<file path="src/rtl/hs_expect_pkg.sv">
// Shared types for the handshake expect monitor: the property mode, the
// per-channel attempt state, and the sizing helper for the delay counter.
package hs_expect_pkg;

  typedef enum logic [1:0] {
    RANGE = 2'd0,
    SEQ   = 2'd1,
    IMPL  = 2'd2,
    RSVD  = 2'd3
  } mode_e;

  typedef enum logic [1:0] {
    IDLE      = 2'd0,
    FIRST     = 2'd1,
    WAIT_ACK  = 2'd2,
    WAIT_DONE = 2'd3
  } state_e;

  function automatic int dly_cnt_width(input int max_dly);
    return $clog2(max_dly + 1);
  endfunction

endpackage

</file>
<file path="src/rtl/hs_expect_chan.sv">
// One monitor channel: a single armed evaluation attempt of the selected
// req/ack/done property, ending in a registered one-cycle verdict.
module hs_expect_chan
  import hs_expect_pkg::*;
#(
  parameter int MIN_DLY = 1,
  parameter int MAX_DLY = 5
) (
  input  logic       clk,
  input  logic       rst_n,
  input  logic       arm,
  input  logic [1:0] mode,
  input  logic       req,
  input  logic       ack,
  input  logic       done,
  output logic       busy,
  output logic       pass,
  output logic       fail,
  output logic       vacuous,
  output logic       arm_err
);

  localparam int DW = dly_cnt_width(MAX_DLY);
  localparam logic [DW-1:0] MIN_C = DW'(MIN_DLY);
  localparam logic [DW-1:0] MAX_C = DW'(MAX_DLY);

  state_e        state, state_nxt;
  mode_e         mode_q, mode_nxt;
  logic [DW-1:0] cnt, cnt_nxt, cnt_inc;
  logic          hit;
  logic          pass_nxt, fail_nxt, vac_nxt, err_nxt;

  // The counter value after this edge is the delay being judged, so the
  // window compare uses the incremented count.
  assign cnt_inc = cnt + DW'(1);
  assign hit     = (mode_q == IMPL) ? (ack && !done) : ack;

  always_comb begin
    state_nxt = state;
    mode_nxt  = mode_q;
    cnt_nxt   = cnt;
    pass_nxt  = 1'b0;
    fail_nxt  = 1'b0;
    vac_nxt   = 1'b0;
    err_nxt   = 1'b0;
    case (state)
      IDLE: begin
        if (arm) begin
          if (mode_e'(mode) == RSVD) begin
            err_nxt = 1'b1;
          end else begin
            mode_nxt  = mode_e'(mode);
            state_nxt = FIRST;
          end
        end
      end
      FIRST: begin
        if (!req) begin
          if (mode_q == IMPL) begin
            pass_nxt = 1'b1;
            vac_nxt  = 1'b1;
          end else begin
            fail_nxt = 1'b1;
          end
          state_nxt = IDLE;
        end else begin
          cnt_nxt   = '0;
          state_nxt = WAIT_ACK;
        end
      end
      WAIT_ACK: begin
        cnt_nxt = cnt_inc;
        if (mode_q == SEQ) begin
          if (ack) begin
            state_nxt = WAIT_DONE;
          end else begin
            fail_nxt  = 1'b1;
            state_nxt = IDLE;
          end
        end else if (hit && (cnt_inc >= MIN_C)) begin
          pass_nxt  = 1'b1;
          state_nxt = IDLE;
        end else if (cnt_inc == MAX_C) begin
          fail_nxt  = 1'b1;
          state_nxt = IDLE;
        end
      end
      WAIT_DONE: begin
        pass_nxt  = done;
        fail_nxt  = !done;
        state_nxt = IDLE;
      end
      default: state_nxt = IDLE;
    endcase
    // A re-arm while an attempt runs is flagged but never alters the attempt.
    if (arm && (state != IDLE)) begin
      err_nxt = 1'b1;
    end
  end

  // busy lags the state by one edge so it stays high through the verdict cycle.
  always_ff @(posedge clk or negedge rst_n) begin
    if (!rst_n) begin
      state   <= IDLE;
      mode_q  <= RANGE;
      cnt     <= '0;
      busy    <= 1'b0;
      pass    <= 1'b0;
      fail    <= 1'b0;
      vacuous <= 1'b0;
      arm_err <= 1'b0;
    end else begin
      state   <= state_nxt;
      mode_q  <= mode_nxt;
      cnt     <= cnt_nxt;
      busy    <= (state != IDLE);
      pass    <= pass_nxt;
      fail    <= fail_nxt;
      vacuous <= vac_nxt;
      arm_err <= err_nxt;
    end
  end

endmodule

</file>
<file path="src/rtl/hs_expect_monitor.sv">
// Multi-channel handshake expect monitor: NCH independent channels plus
// saturating aggregate pass/fail totals for a status block.
module hs_expect_monitor
  import hs_expect_pkg::*;
#(
  parameter int NCH     = 4,
  parameter int MIN_DLY = 1,
  parameter int MAX_DLY = 5,
  parameter int CNT_W   = 16
) (
  input  logic             clk,
  input  logic             rst_n,
  input  logic [NCH-1:0]   arm,
  input  logic [2*NCH-1:0] mode,
  input  logic [NCH-1:0]   req,
  input  logic [NCH-1:0]   ack,
  input  logic [NCH-1:0]   done,
  input  logic             clr_cnt,
  output logic [NCH-1:0]   busy,
  output logic [NCH-1:0]   pass,
  output logic [NCH-1:0]   fail,
  output logic [NCH-1:0]   vacuous,
  output logic [NCH-1:0]   arm_err,
  output logic [CNT_W-1:0] pass_total,
  output logic [CNT_W-1:0] fail_total
);

  localparam int PW = $clog2(NCH + 1);
  localparam int SW = CNT_W + PW;

  if (NCH < 1 || NCH > 32 || MIN_DLY < 1 || MIN_DLY > MAX_DLY || MAX_DLY > 255) begin : g_bad_params
    $error("hs_expect_monitor: illegal NCH/MIN_DLY/MAX_DLY");
  end

  for (genvar i = 0; i < NCH; i++) begin : g_chan
    hs_expect_chan #(
      .MIN_DLY(MIN_DLY),
      .MAX_DLY(MAX_DLY)
    ) u_chan (
      .clk     (clk),
      .rst_n   (rst_n),
      .arm     (arm[i]),
      .mode    (mode[2*i +: 2]),
      .req     (req[i]),
      .ack     (ack[i]),
      .done    (done[i]),
      .busy    (busy[i]),
      .pass    (pass[i]),
      .fail    (fail[i]),
      .vacuous (vacuous[i]),
      .arm_err (arm_err[i])
    );
  end

  function automatic logic [PW-1:0] popcnt(input logic [NCH-1:0] v);
    logic [PW-1:0] n;
    n = '0;
    for (int k = 0; k < NCH; k++) begin
      n = n + PW'(v[k]);
    end
    return n;
  endfunction

  function automatic logic [CNT_W-1:0] sat_add(input logic [CNT_W-1:0] total,
                                               input logic [PW-1:0]    inc);
    logic [SW-1:0] sum;
    sum = SW'(total) + SW'(inc);
    return (sum > SW'({CNT_W{1'b1}})) ? {CNT_W{1'b1}} : sum[CNT_W-1:0];
  endfunction

  // Totals consume the registered verdict pulses; a clear drops them.
  always_ff @(posedge clk or negedge rst_n) begin
    if (!rst_n) begin
      pass_total <= '0;
      fail_total <= '0;
    end else if (clr_cnt) begin
      pass_total <= '0;
      fail_total <= '0;
    end else begin
      pass_total <= sat_add(pass_total, popcnt(pass));
      fail_total <= sat_add(fail_total, popcnt(fail));
    end
  end

endmodule

</file>
<file path="config.mk">
export PLATFORM = asap7
export DESIGN_NAME = hs_expect_monitor
export DESIGN_NICKNAME = d
export VERILOG_FILES = /design/src/rtl/hs_expect_pkg.sv /design/src/rtl/hs_expect_chan.sv /design/src/rtl/hs_expect_monitor.sv
export SDC_FILE = /design/constraint.sdc
export NUM_CORES = 1
export LEC_CHECK = 0
export ABC_AREA = 1
export BUFFER_PORTS_ARGS = -buffer_cell BUFx2_ASAP7_75t_R
export CORE_AREA = 0.8 0.8 12 12.2
export CORNER = BC
export DETAILED_ROUTE_END_ITERATION = 12
export DIE_AREA = 0 0 12.8 13
export PLACE_DENSITY = 0.81
export SLEW_MARGIN = 40
export SYNTH_ARGS = -nofsm -noshare
export SYNTH_HDL_FRONTEND = slang
export SYNTH_SLANG_ARGS = --single-unit
</file>
<file path="constraint.sdc">
# times in ps, capacitances in fF
create_clock -name clk -period 279 [get_ports clk]
set_input_delay 13.95 -clock clk [delete_from_list [all_inputs] [get_ports clk]]
set_output_delay 13.95 -clock clk [all_outputs]
set_load 2 [all_outputs]
</file>
<file path="asap7_excerpts/config.mk">
# From asap7/config.mk (excerpt)
# The design's config.mk overrides what is set with ?=.
export DONT_USE_CELLS          = *x1p*_ASAP7* *xp*_ASAP7*
export DONT_USE_CELLS          += SDF* ICG*
export IO_PLACER_H             ?= M4
export IO_PLACER_V             ?= M5
export PLACE_DENSITY ?= 0.60
export MIN_ROUTING_LAYER       ?= M2
export MIN_CLK_ROUTING_LAYER   ?= M4
export MAX_ROUTING_LAYER       ?= M7
</file>
<file path="asap7_excerpts/tech.lef">
# From asap7/lef/asap7_tech_1x_201209.lef (excerpt)
LAYER M1
  TYPE ROUTING ;
  DIRECTION VERTICAL ;
  PITCH 0.036 ;
  WIDTH 0.018 ;
END M1
LAYER M2
  TYPE ROUTING ;
  DIRECTION HORIZONTAL ;
  WIDTH 0.018 ;
  PITCH 0.045 0.036 ;
END M2
LAYER M3
  TYPE ROUTING ;
  DIRECTION VERTICAL ;
  PITCH 0.036 ;
  WIDTH 0.018 ;
END M3
LAYER M4
  TYPE ROUTING ;
  DIRECTION HORIZONTAL ;
  PITCH 0.048 ;
  WIDTH 0.024 ;
END M4
LAYER M5
  TYPE ROUTING ;
  DIRECTION VERTICAL ;
  PITCH 0.048 ;
  WIDTH 0.024 ;
END M5
LAYER M6
  TYPE ROUTING ;
  DIRECTION HORIZONTAL ;
  PITCH 0.064 ;
  WIDTH 0.032 ;
END M6
LAYER M7
  TYPE ROUTING ;
  DIRECTION VERTICAL ;
  PITCH 0.064 ;
  WIDTH 0.032 ;
  TYPE ROUTING ;
  DIRECTION VERTICAL ;
END M7
# From asap7/lef/asap7sc7p5t_28_R_1x_220121a.lef (excerpt)
SITE asap7sc7p5t
  CLASS CORE ;
  SIZE 0.054 BY 0.270 ;
END asap7sc7p5t
</file>
<file path="asap7_excerpts/setRC.tcl">
# From asap7/setRC.tcl (excerpt)
# Resistance in kohm and capacitance in fF, per um of wire. Final timing uses extracted values instead.
set_layer_rc -layer M2 -resistance 4.62311E-02 -capacitance 1.84542E-01
set_layer_rc -layer M3 -resistance 3.63251E-02 -capacitance 1.53955E-01
set_layer_rc -layer M4 -resistance 2.03083E-02 -capacitance 1.89434E-01
set_layer_rc -layer M5 -resistance 1.93005E-02 -capacitance 1.71593E-01
set_layer_rc -layer M6 -resistance 1.18619E-02 -capacitance 1.76146E-01
set_layer_rc -layer M7 -resistance 1.25311E-02 -capacitance 1.47030E-01
set_wire_rc -signal -resistance 3.23151E-02 -capacitance 1.73323E-01
set_wire_rc -clock -resistance 5.13971E-02 -capacitance 1.44549E-01
</file>
<file path="asap7_excerpts/cells.lib">
/* Excerpt of the cell library that the flow read, with its values unchanged. It holds, for a
   selection of cell families, the type with the most instances after synthesis. Some cells of the
   worst setup path after synthesis are included. Delay tables are given for some arcs of that path,
   cut to the rows and columns near its slews and loads. Of an arc's conditions, only those that set
   its delay on the path are kept. Further tables are examples, with their first few index points
   only. Units and nominal conditions, the same in each file, are given once. Other cells,
   attributes and tables are omitted. */
/* asap7/lib/NLDM/asap7sc7p5t_INVBUF_RVT_FF_nldm_220122.lib.gz */
library (asap7sc7p5t_INVBUF_RVT_FF_nldm_211120) {
  delay_model : table_lookup;
  capacitive_load_unit (1,ff);
  leakage_power_unit : "1pW";
  time_unit : "1ps";
  voltage_unit : "1V";
  input_threshold_pct_fall : 50;
  input_threshold_pct_rise : 50;
  nom_temperature : 0;
  nom_voltage : 0.77;
  output_threshold_pct_fall : 50;
  output_threshold_pct_rise : 50;
  slew_lower_threshold_pct_fall : 10;
  slew_lower_threshold_pct_rise : 10;
  slew_upper_threshold_pct_fall : 90;
  slew_upper_threshold_pct_rise : 90;
  operating_conditions (PVT_0P77V_0C) {
    process : 1;
    temperature : 0;
    voltage : 0.77;
  }
  lu_table_template (delay_template_7x7_x1) {
    variable_1 : input_net_transition;
    variable_2 : total_output_net_capacitance;
  }
  cell (BUFx12f_ASAP7_75t_R) {
    area : 0.26244;
    pin (Y) {
      direction : output;
      function : "A";
      max_capacitance : 368.64;
      timing () {
        related_pin : "A";
        timing_sense : positive_unate;
        timing_type : combinational;
        cell_rise (delay_template_7x7_x1) {
          index_1 ("20, 40, 80");
          index_2 ("5.76, 11.52");
          values ( \
            "15.7783, 17.655", \
            "19.1883, 21.0962", \
            "23.5832, 25.5927" \
          );
        }
      }
    }
    pin (A) {
      direction : input;
      capacitance : 2.60175;
      rise_capacitance : 2.60175;
      fall_capacitance : 2.59691;
    }
  }
  cell (INVx1_ASAP7_75t_R) {
    area : 0.04374;
    leakage_power () {
      value : 32.6162;
    }
    pin (Y) {
      direction : output;
      function : "!A";
      max_capacitance : 46.08;
    }
    pin (A) {
      direction : input;
      capacitance : 0.683716;
      rise_capacitance : 0.683678;
      fall_capacitance : 0.683716;
    }
  }
}
/* asap7/lib/NLDM/asap7sc7p5t_SIMPLE_RVT_FF_nldm_211120.lib.gz */
library (asap7sc7p5t_SIMPLE_RVT_FF_nldm_250407) {
  lu_table_template (delay_template_7x7) {
    variable_1 : input_net_transition;
    variable_2 : total_output_net_capacitance;
  }
  cell (AND2x4_ASAP7_75t_R) {
    area : 0.1458;
    pin (Y) {
      direction : output;
      function : "(A * B)";
      max_capacitance : 184.32;
      timing () {
        related_pin : "A";
        timing_sense : positive_unate;
        timing_type : combinational;
        cell_fall (delay_template_7x7) {
          index_1 ("5, 10, 20");
          index_2 ("2.88, 5.76, 11.52");
          values ( \
            "14.2719, 16.503, 20.3198", \
            "15.9704, 18.202, 22.021", \
            "19.2737, 21.5035, 25.3264" \
          );
        }
      }
    }
    pin (A) {
      direction : input;
      capacitance : 1.12829;
      rise_capacitance : 1.12829;
      fall_capacitance : 1.10568;
    }
    pin (B) {
      direction : input;
      capacitance : 1.0873;
      rise_capacitance : 1.08537;
      fall_capacitance : 1.0873;
    }
  }
  cell (FAx1_ASAP7_75t_R) {
    area : 0.20412;
    pin (CON) {
      direction : output;
      function : "(!A * !B) + (!A * !CI) + (!B * !CI)";
      max_capacitance : 46.08;
    }
    pin (SN) {
      direction : output;
      function : "(A * B * !CI) + (A * !B * CI) + (!A * B * CI) + (!A * !B * !CI)";
      max_capacitance : 46.08;
      timing () {
        related_pin : "CON";
        timing_sense : negative_unate;
        timing_type : combinational_fall;
        when : "(A * B * !CI)";
        cell_fall (delay_template_7x7) {
          index_1 ("20, 40, 80");
          index_2 ("1.44, 2.88");
          values ( \
            "13.9784, 18.8342", \
            "17.8343, 24.2401", \
            "22.5335, 31.1232" \
          );
        }
      }
    }
    pin (A) {
      direction : input;
      capacitance : 2.04328;
      rise_capacitance : 2.04328;
      fall_capacitance : 2.0414;
    }
    pin (B) {
      direction : input;
      capacitance : 2.24198;
      rise_capacitance : 2.23871;
      fall_capacitance : 2.24198;
    }
    pin (CI) {
      direction : input;
      capacitance : 1.65129;
      rise_capacitance : 1.64904;
      fall_capacitance : 1.65129;
    }
  }
  cell (NAND2x1_ASAP7_75t_R) {
    area : 0.08748;
    cell_leakage_power : 73.0228;
    leakage_power () {
      value : 73.0228;
    }
    pin (Y) {
      direction : output;
      function : "(!A) + (!B)";
      max_capacitance : 46.08;
    }
    pin (A) {
      direction : input;
      capacitance : 1.07898;
      rise_capacitance : 1.07898;
      fall_capacitance : 1.04531;
    }
    pin (B) {
      direction : input;
      capacitance : 1.08055;
      rise_capacitance : 1.07894;
      fall_capacitance : 1.08055;
    }
  }
  cell (NOR2x1_ASAP7_75t_R) {
    area : 0.08748;
    cell_leakage_power : 45.8729;
    leakage_power () {
      value : 45.8729;
    }
    pin (Y) {
      direction : output;
      function : "(!A * !B)";
      max_capacitance : 46.08;
    }
    pin (A) {
      direction : input;
      capacitance : 1.08944;
      rise_capacitance : 1.05275;
      fall_capacitance : 1.08944;
    }
    pin (B) {
      direction : input;
      capacitance : 1.10419;
      rise_capacitance : 1.10419;
      fall_capacitance : 1.10223;
    }
  }
  cell (NOR3x2_ASAP7_75t_R) {
    area : 0.2916;
    pin (Y) {
      direction : output;
      function : "(!A * !B * !C)";
      max_capacitance : 92.16;
      timing () {
        related_pin : "B";
        timing_sense : negative_unate;
        timing_type : combinational;
        cell_fall (delay_template_7x7) {
          index_1 ("20, 40");
          index_2 ("2.88, 5.76, 11.52");
          values ( \
            "14.7487, 18.503, 25.4829", \
            "18.8901, 23.7574, 31.7357" \
          );
        }
      }
    }
    pin (A) {
      direction : input;
      capacitance : 2.90047;
      rise_capacitance : 2.90047;
      fall_capacitance : 2.88995;
    }
    pin (B) {
      direction : input;
      capacitance : 2.83544;
      rise_capacitance : 2.73629;
      fall_capacitance : 2.83544;
    }
    pin (C) {
      direction : input;
      capacitance : 2.63188;
      rise_capacitance : 2.52492;
      fall_capacitance : 2.63188;
    }
  }
}
/* asap7/lib/NLDM/asap7sc7p5t_SEQ_RVT_FF_nldm_220123.lib */
library (asap7sc7p5t_SEQ_RVT_FF_nldm_220123) {
  power_lut_template (passive_power_template_7x1) {
    variable_1 : input_transition_time;
  }
  cell (DFFASRHQNx1_ASAP7_75t_R) {
    area : 0.37908;
    leakage_power () {
      value : 190.671;
    }
    pin (QN) {
      direction : output;
      function : "IQN";
      max_capacitance : 46.08;
    }
    pin (CLK) {
      direction : input;
      capacitance : 0.503152;
      rise_capacitance : 0.503152;
      fall_capacitance : 0.502958;
      internal_power () {
        when : "(!D * !RESETN * !SETN * !QN)";
        rise_power (passive_power_template_7x1) {
          index_1 ("5, 10");
          values ( \
            "0.3345, 0.32966" \
          );
        }
      }
    }
    pin (D) {
      direction : input;
      capacitance : 0.623429;
      rise_capacitance : 0.623429;
      fall_capacitance : 0.620511;
    }
    pin (RESETN) {
      direction : input;
      capacitance : 0.802909;
      rise_capacitance : 0.802909;
      fall_capacitance : 0.800303;
    }
    pin (SETN) {
      direction : input;
      capacitance : 1.16446;
      rise_capacitance : 1.16211;
      fall_capacitance : 1.16446;
    }
    ff (IQN,IQNN) {
      clear : "!SETN";
      clocked_on : "CLK";
      next_state : "!D";
      preset : "!RESETN";
    }
  }
}
</file>
The excerpt's cells in the synthesized netlist:

Instances and area
* INVx1: number 113, area of all instances 4.943 µm²
* DFFASRHQNx1: number 80, area of all instances 30.326 µm²
* NAND2x1: number 52, area of all instances 4.549 µm²
* NOR2x1: number 42, area of all instances 3.674 µm²
* FAx1: number 6, area of all instances 1.225 µm²
* NOR3x2: number 1, area of all instances 0.292 µm²
* BUFx12f: number 1, area of all instances 0.262 µm²
* AND2x4: number 1, area of all instances 0.146 µm²
* types not in the excerpt (28): number 241, area of all instances 25.544 µm²
* total: number 537, area of all instances 70.961 µm²

Cell delays on the worst setup path before layout:

Ideal clock, no wire load.

* kind: flip-flop to flip-flop
* launch clock arrival: 0.0 ps

Arcs
* DFFASRHQNx1: pins CLK to QN, transitions rise to fall, input slew 0.0 ps, load 2.93 fF, arc delay 45.4 ps, output arrival 45.4 ps
* FAx1: pins B to CON, transitions fall to rise, input slew 27.1 ps, load 3.00 fF, arc delay 33.6 ps, output arrival 79.0 ps
* FAx1: pins CON to SN, transitions rise to fall, input slew 50.7 ps, load 2.04 fF, arc delay 22.0 ps, output arrival 101.0 ps
* FAx1: pins A to CON, transitions fall to rise, input slew 38.0 ps, load 2.33 fF, arc delay 30.5 ps, output arrival 131.4 ps
* FAx1: pins CI to CON, transitions rise to fall, input slew 44.9 ps, load 3.67 fF, arc delay 34.9 ps, output arrival 166.3 ps
* NAND2x2: pins A to Y, transitions fall to rise, input slew 48.7 ps, load 2.74 fF, arc delay 20.7 ps, output arrival 187.0 ps
* NOR3x2: pins B to Y, transitions rise to fall, input slew 22.6 ps, load 3.27 fF, arc delay 15.8 ps, output arrival 202.8 ps
* AND2x4: pins A to Y, transitions fall to fall, input slew 18.1 ps, load 3.46 fF, arc delay 19.1 ps, output arrival 221.9 ps
* NAND2x2: pins B to Y, transitions fall to rise, input slew 8.0 ps, load 6.27 fF, arc delay 14.1 ps, output arrival 236.0 ps
* BUFx12f: pins A to Y, transitions rise to rise, input slew 24.1 ps, load 10.89 fF, arc delay 18.1 ps, output arrival 254.2 ps
* AOI21x1: pins A2 to Y, transitions rise to fall, input slew 10.4 ps, load 0.62 fF, arc delay 6.8 ps, output arrival 260.9 ps

* arrival: 260.9 ps
* data required time: 272.0 ps
* slack: 11.1 ps

==> impl_results.md <==
- Status: finished clean
- Reg2Reg Depth: 7
- Detailed Routing Iterations Pass 1: 4
- R2r setup slk: approximately 13 ps
- Synthesis-to-finish area growth: 22.2%
- TNS Setup: 0 ps
- Maximum capacitance violations: 0
- DRC Markers: 0
- DR WL/cell: approximately 1.5 µm
- R2r endpoint: pass_total[10]$_DFF_PN0_
- Wire length on M3: 667 µm
- Fillers: about 660
- WP data arrival: 301 ps
- Min-delay worst type: input pin to flip-flop
- First-pass GRT wire length: 2.10 mm
- # rows: 42
- Die Y: 13 µm
- CP Depth: 7
- Synth Register Bits: 80
- Fin nets: roughly 770
- Synthesized cell area: 71.0 µm²
- Worst-path fanout max: 3
- Antenna cells: 0
- DP HPWL: approximately 950 µm
- Worst-Skew Late Latency: around 48 ps
- Worst Setup EP: pass_total[10]$_DFF_PN0_
- Post-DRT Antenna Nets: 0
- Post-Place Setup Slack: 1.41 ps
- Pwr Density: between 20,000 and 25,000 nW/µm²
- Placed Instance Area: 80.7 µm²
- Register area: between 30 and 40 µm²
- Total Wirelength: between 1 and 1.5 mm
- Maximum level of the CTS H-tree: 3
- Via Count: between 4,000 and 5,000
- Most used cell, CP: FAx1
- Starting Density: between 50% and 60%
- Final core utilization: around 68%
- Final WS setup: about 13 ps
- Clock Skews: ~3.5 ps
- Unique masters post-synth: 36
- M4 wire len: around 96 µm
- Final Max Slew Viols: 0
- Largest net degree at the start of global routing: between 50 and 60
- Crit. End Element: flip-flop
- Required @ worst endpoint: between 300 and 400 ps
- TritonCTS Sinks: 80
- Port Buf Inserts: between 70 and 80
- Ys flop type: DFFASRHQNx1
- R2R Path Start: pass_total[0]$_DFF_PN0_
- Worst-Margin Slew: ~110 ps
- Tot GR Track Use: approximately a tenth
- Relative slew slack: between 60% and 70%
- Starting DRT DRC Count: between 80 and 90
- Clock slew seen by the registers of the worst setup and hold paths: 19 ps
- Fin. Hold Viols: 0
- Clk buf depth: 2
- Period utilization: roughly 95%
- Syn Area/Cell: 0.132 µm²
- Final total power: approximately 1.8 mW
- Worst path max stage delay: ~52 ps
- M2 wire length: between 400 and 500 µm
- Most frequent cells in the layout: BUFx2, INVx1, DFFASRHQNx1, TIEHIx1, NAND2x1
- # setup viols final: 0
- Vias in the first global route: a little under 5,000
- CP Cell Sequence: FAx1 > FAx1 > FAx1 > NAND3x1 > NOR2x1 > XOR2x2 > OA21x2
- Clock tree from TritonCTS: built
- Sw Ratio: about 40%
- Share of post-route cells with drive strength above 1: about a third
- Power Internal: 1.09 mW
- Seq/Total Area, Yosys: a little over two fifths
- Core area: 127 µm²
- Synth warn: 1
- Tmin final: 266 ps
- Maximum clock rate: approximately 3800 MHz
- Critical path startpoint category: flip-flop
- Leakage: between 40 and 50 nW
- Clock power frac: a little under a fifth
- Multi-input gate area: around 33 µm²
- GRT overflow: 0
- Comb power frac: 46.1%
- Peak VDD IR: ~11 mV
- CP Class: flip-flop to flip-flop
- Worst path slowest cell: FAx1
- Root Buffer: BUFx4
- Crit path buf inv count: 0
- Via-per-instance ratio: 6.05
- Gate count of the mapped netlist: about 540
- RSZ-0062 raised after global routing: no
- Commonest non-fill, non-tap cell in the layout: BUFx2
- NetSw: roughly 730 µW
- Async set-or-reset flop fraction in the synthesized netlist: 100%
- Worst setup path startpoint: pass_total[0]$_DFF_PN0_
- IO Pins: between 70 and 80
- DIE WIDTH: between 10 and 15 µm
- Global placer's final weighted congestion: about 0.56
- Sequential power share: 34.9%
- Die area: approximately 170 µm²
- Cell area after layout: between 80 and 90 µm²
- Crit-path leading delay family: adder cells
- CTS buffer count: 9
[routing by layer]
layer | share of wire (%) | global-route usage [%]
M4 | 7.7 | 2.38
M5 | 4.4 | 4.14
M2 | 35 | 19.5
M7 | 0 | 0
M6 | 0 | 0
M3 | 53 | 21.2
[Yosys cell counts (8+ instances only)]
cell | instances | area share [%]
INVx2 | 11 | 0.90
AO21x1 | 30 | 3.7
AOI21x1 | 38 | 6.2
NAND2x1 | 52 | 6.4
XOR2x2 | 17 | 3.8
OAI21x1 | 15 | 2.5
BUFx2 | 22 | 2.3
AND2x2 | 25 | 3.1
DFFASRHQNx1 | 80 | 43
OA21x2 | 15 | 2.2
NOR2x1 | 42 | 5.2
INVx1 | 113 | 7.0
AO32x1 | 8 | 1.3
AND3x1 | 23 | 2.8
[stage by stage]
| step | std cells | hold WS (ps) |
|---|---|---|
| after global routing | 822 | 0.316 |
| after floorplan | 616 | -2.95 |
| after CTS | 818 | 0.464 |
| after global placement | 754 | 28.4 |
| after detailed placement | 754 | 28.5 |
| final | 822 | 2.46 |
[power by group through the flow]
stage          Sequential, mW  Combinational [mW]  Clock, mW
6_report                0.636               0.840      0.345
5_1_grt                 0.644               0.883      0.360
4_1_cts                 0.636               0.832      0.347
3_5_place_dp            0.646               0.796          0
3_3_place_gp            0.642               0.782          0
2_1_floorplan           0.625               0.716          0
[worst reg2reg max path, stage by stage, from the launching register on]
cell and delay (ps):
DFFASRHQNx1 51, FAx1 52, FAx1 34, FAx1 30, NAND3x1 26, NOR2x1 19, XOR2x2 28, OA21x2 15
[worst min path at each step]
stage	end	slack, ps	cells past startpoint	startpoint
final	fail_total[15]$_DFF_PN0_	2	2	clr_cnt
after global routing	g_chan[1].u_chan.state[1]$_DFFE_PN0P_	0.3	5	ack[1]
after CTS	g_chan[2].u_chan.state[0]$_DFFE_PN0P_	0.5	5	mode[5]
after detailed placement	g_chan[3].u_chan.arm_err$_DFF_PN0_	29	2	arm[3]
after global placement	g_chan[3].u_chan.arm_err$_DFF_PN0_	28	2	arm[3]
after floorplan	fail_total[0]$_DFF_PN0_	-3	0	rst_n
[flip-flops by register name, summed over array words and instances, names as in the netlist]
signal and flops:
fail_total 16, pass_total 16, g_chan.u_chan.cnt 12, g_chan.u_chan.mode_q 8, g_chan.u_chan.state 8, g_chan.u_chan.arm_err 4, g_chan.u_chan.busy 4, g_chan.u_chan.fail 4
g_chan.u_chan.pass 4, g_chan.u_chan.vacuous 4
[cell type report]
cell class	instances	share of cell area, %
Clock buffer	16	2.50
Timing Repair Buffer	131	11.2
Tie cell	80	4.03
Inverter	127	6.76
Tap cell	84	2.82
Multi-Input combinational cell	304	37.8
Sequential cell	80	35.0
[what timing repair did]
item                       in CTS  in global routing
setup buffers                   0                  3
pin swaps                       2                  3
gates cloned                    0                  1
setup endpoints to repair      10                 19
gates resized for setup         0                  1
hold buffers                   48                  0
hold endpoints to repair       54                  0
[kinds of logic after synthesis]
| logic type | after synthesis | share of synthesized area (%) |
|---|---|---|
| buffers and inverters | 153 | 11.3 |
| and+or+nand+nor | 162 | 22.0 |
| DFF | 80 | 42.7 |
| AOI/OAI and AO/OA | 116 | 17.9 |
| other | 1 | 0.0616 |
| adders and majority gates | 6 | 1.73 |
| xor gates and xnor gates | 19 | 4.31 |
(Power assumes the default switching activity.)
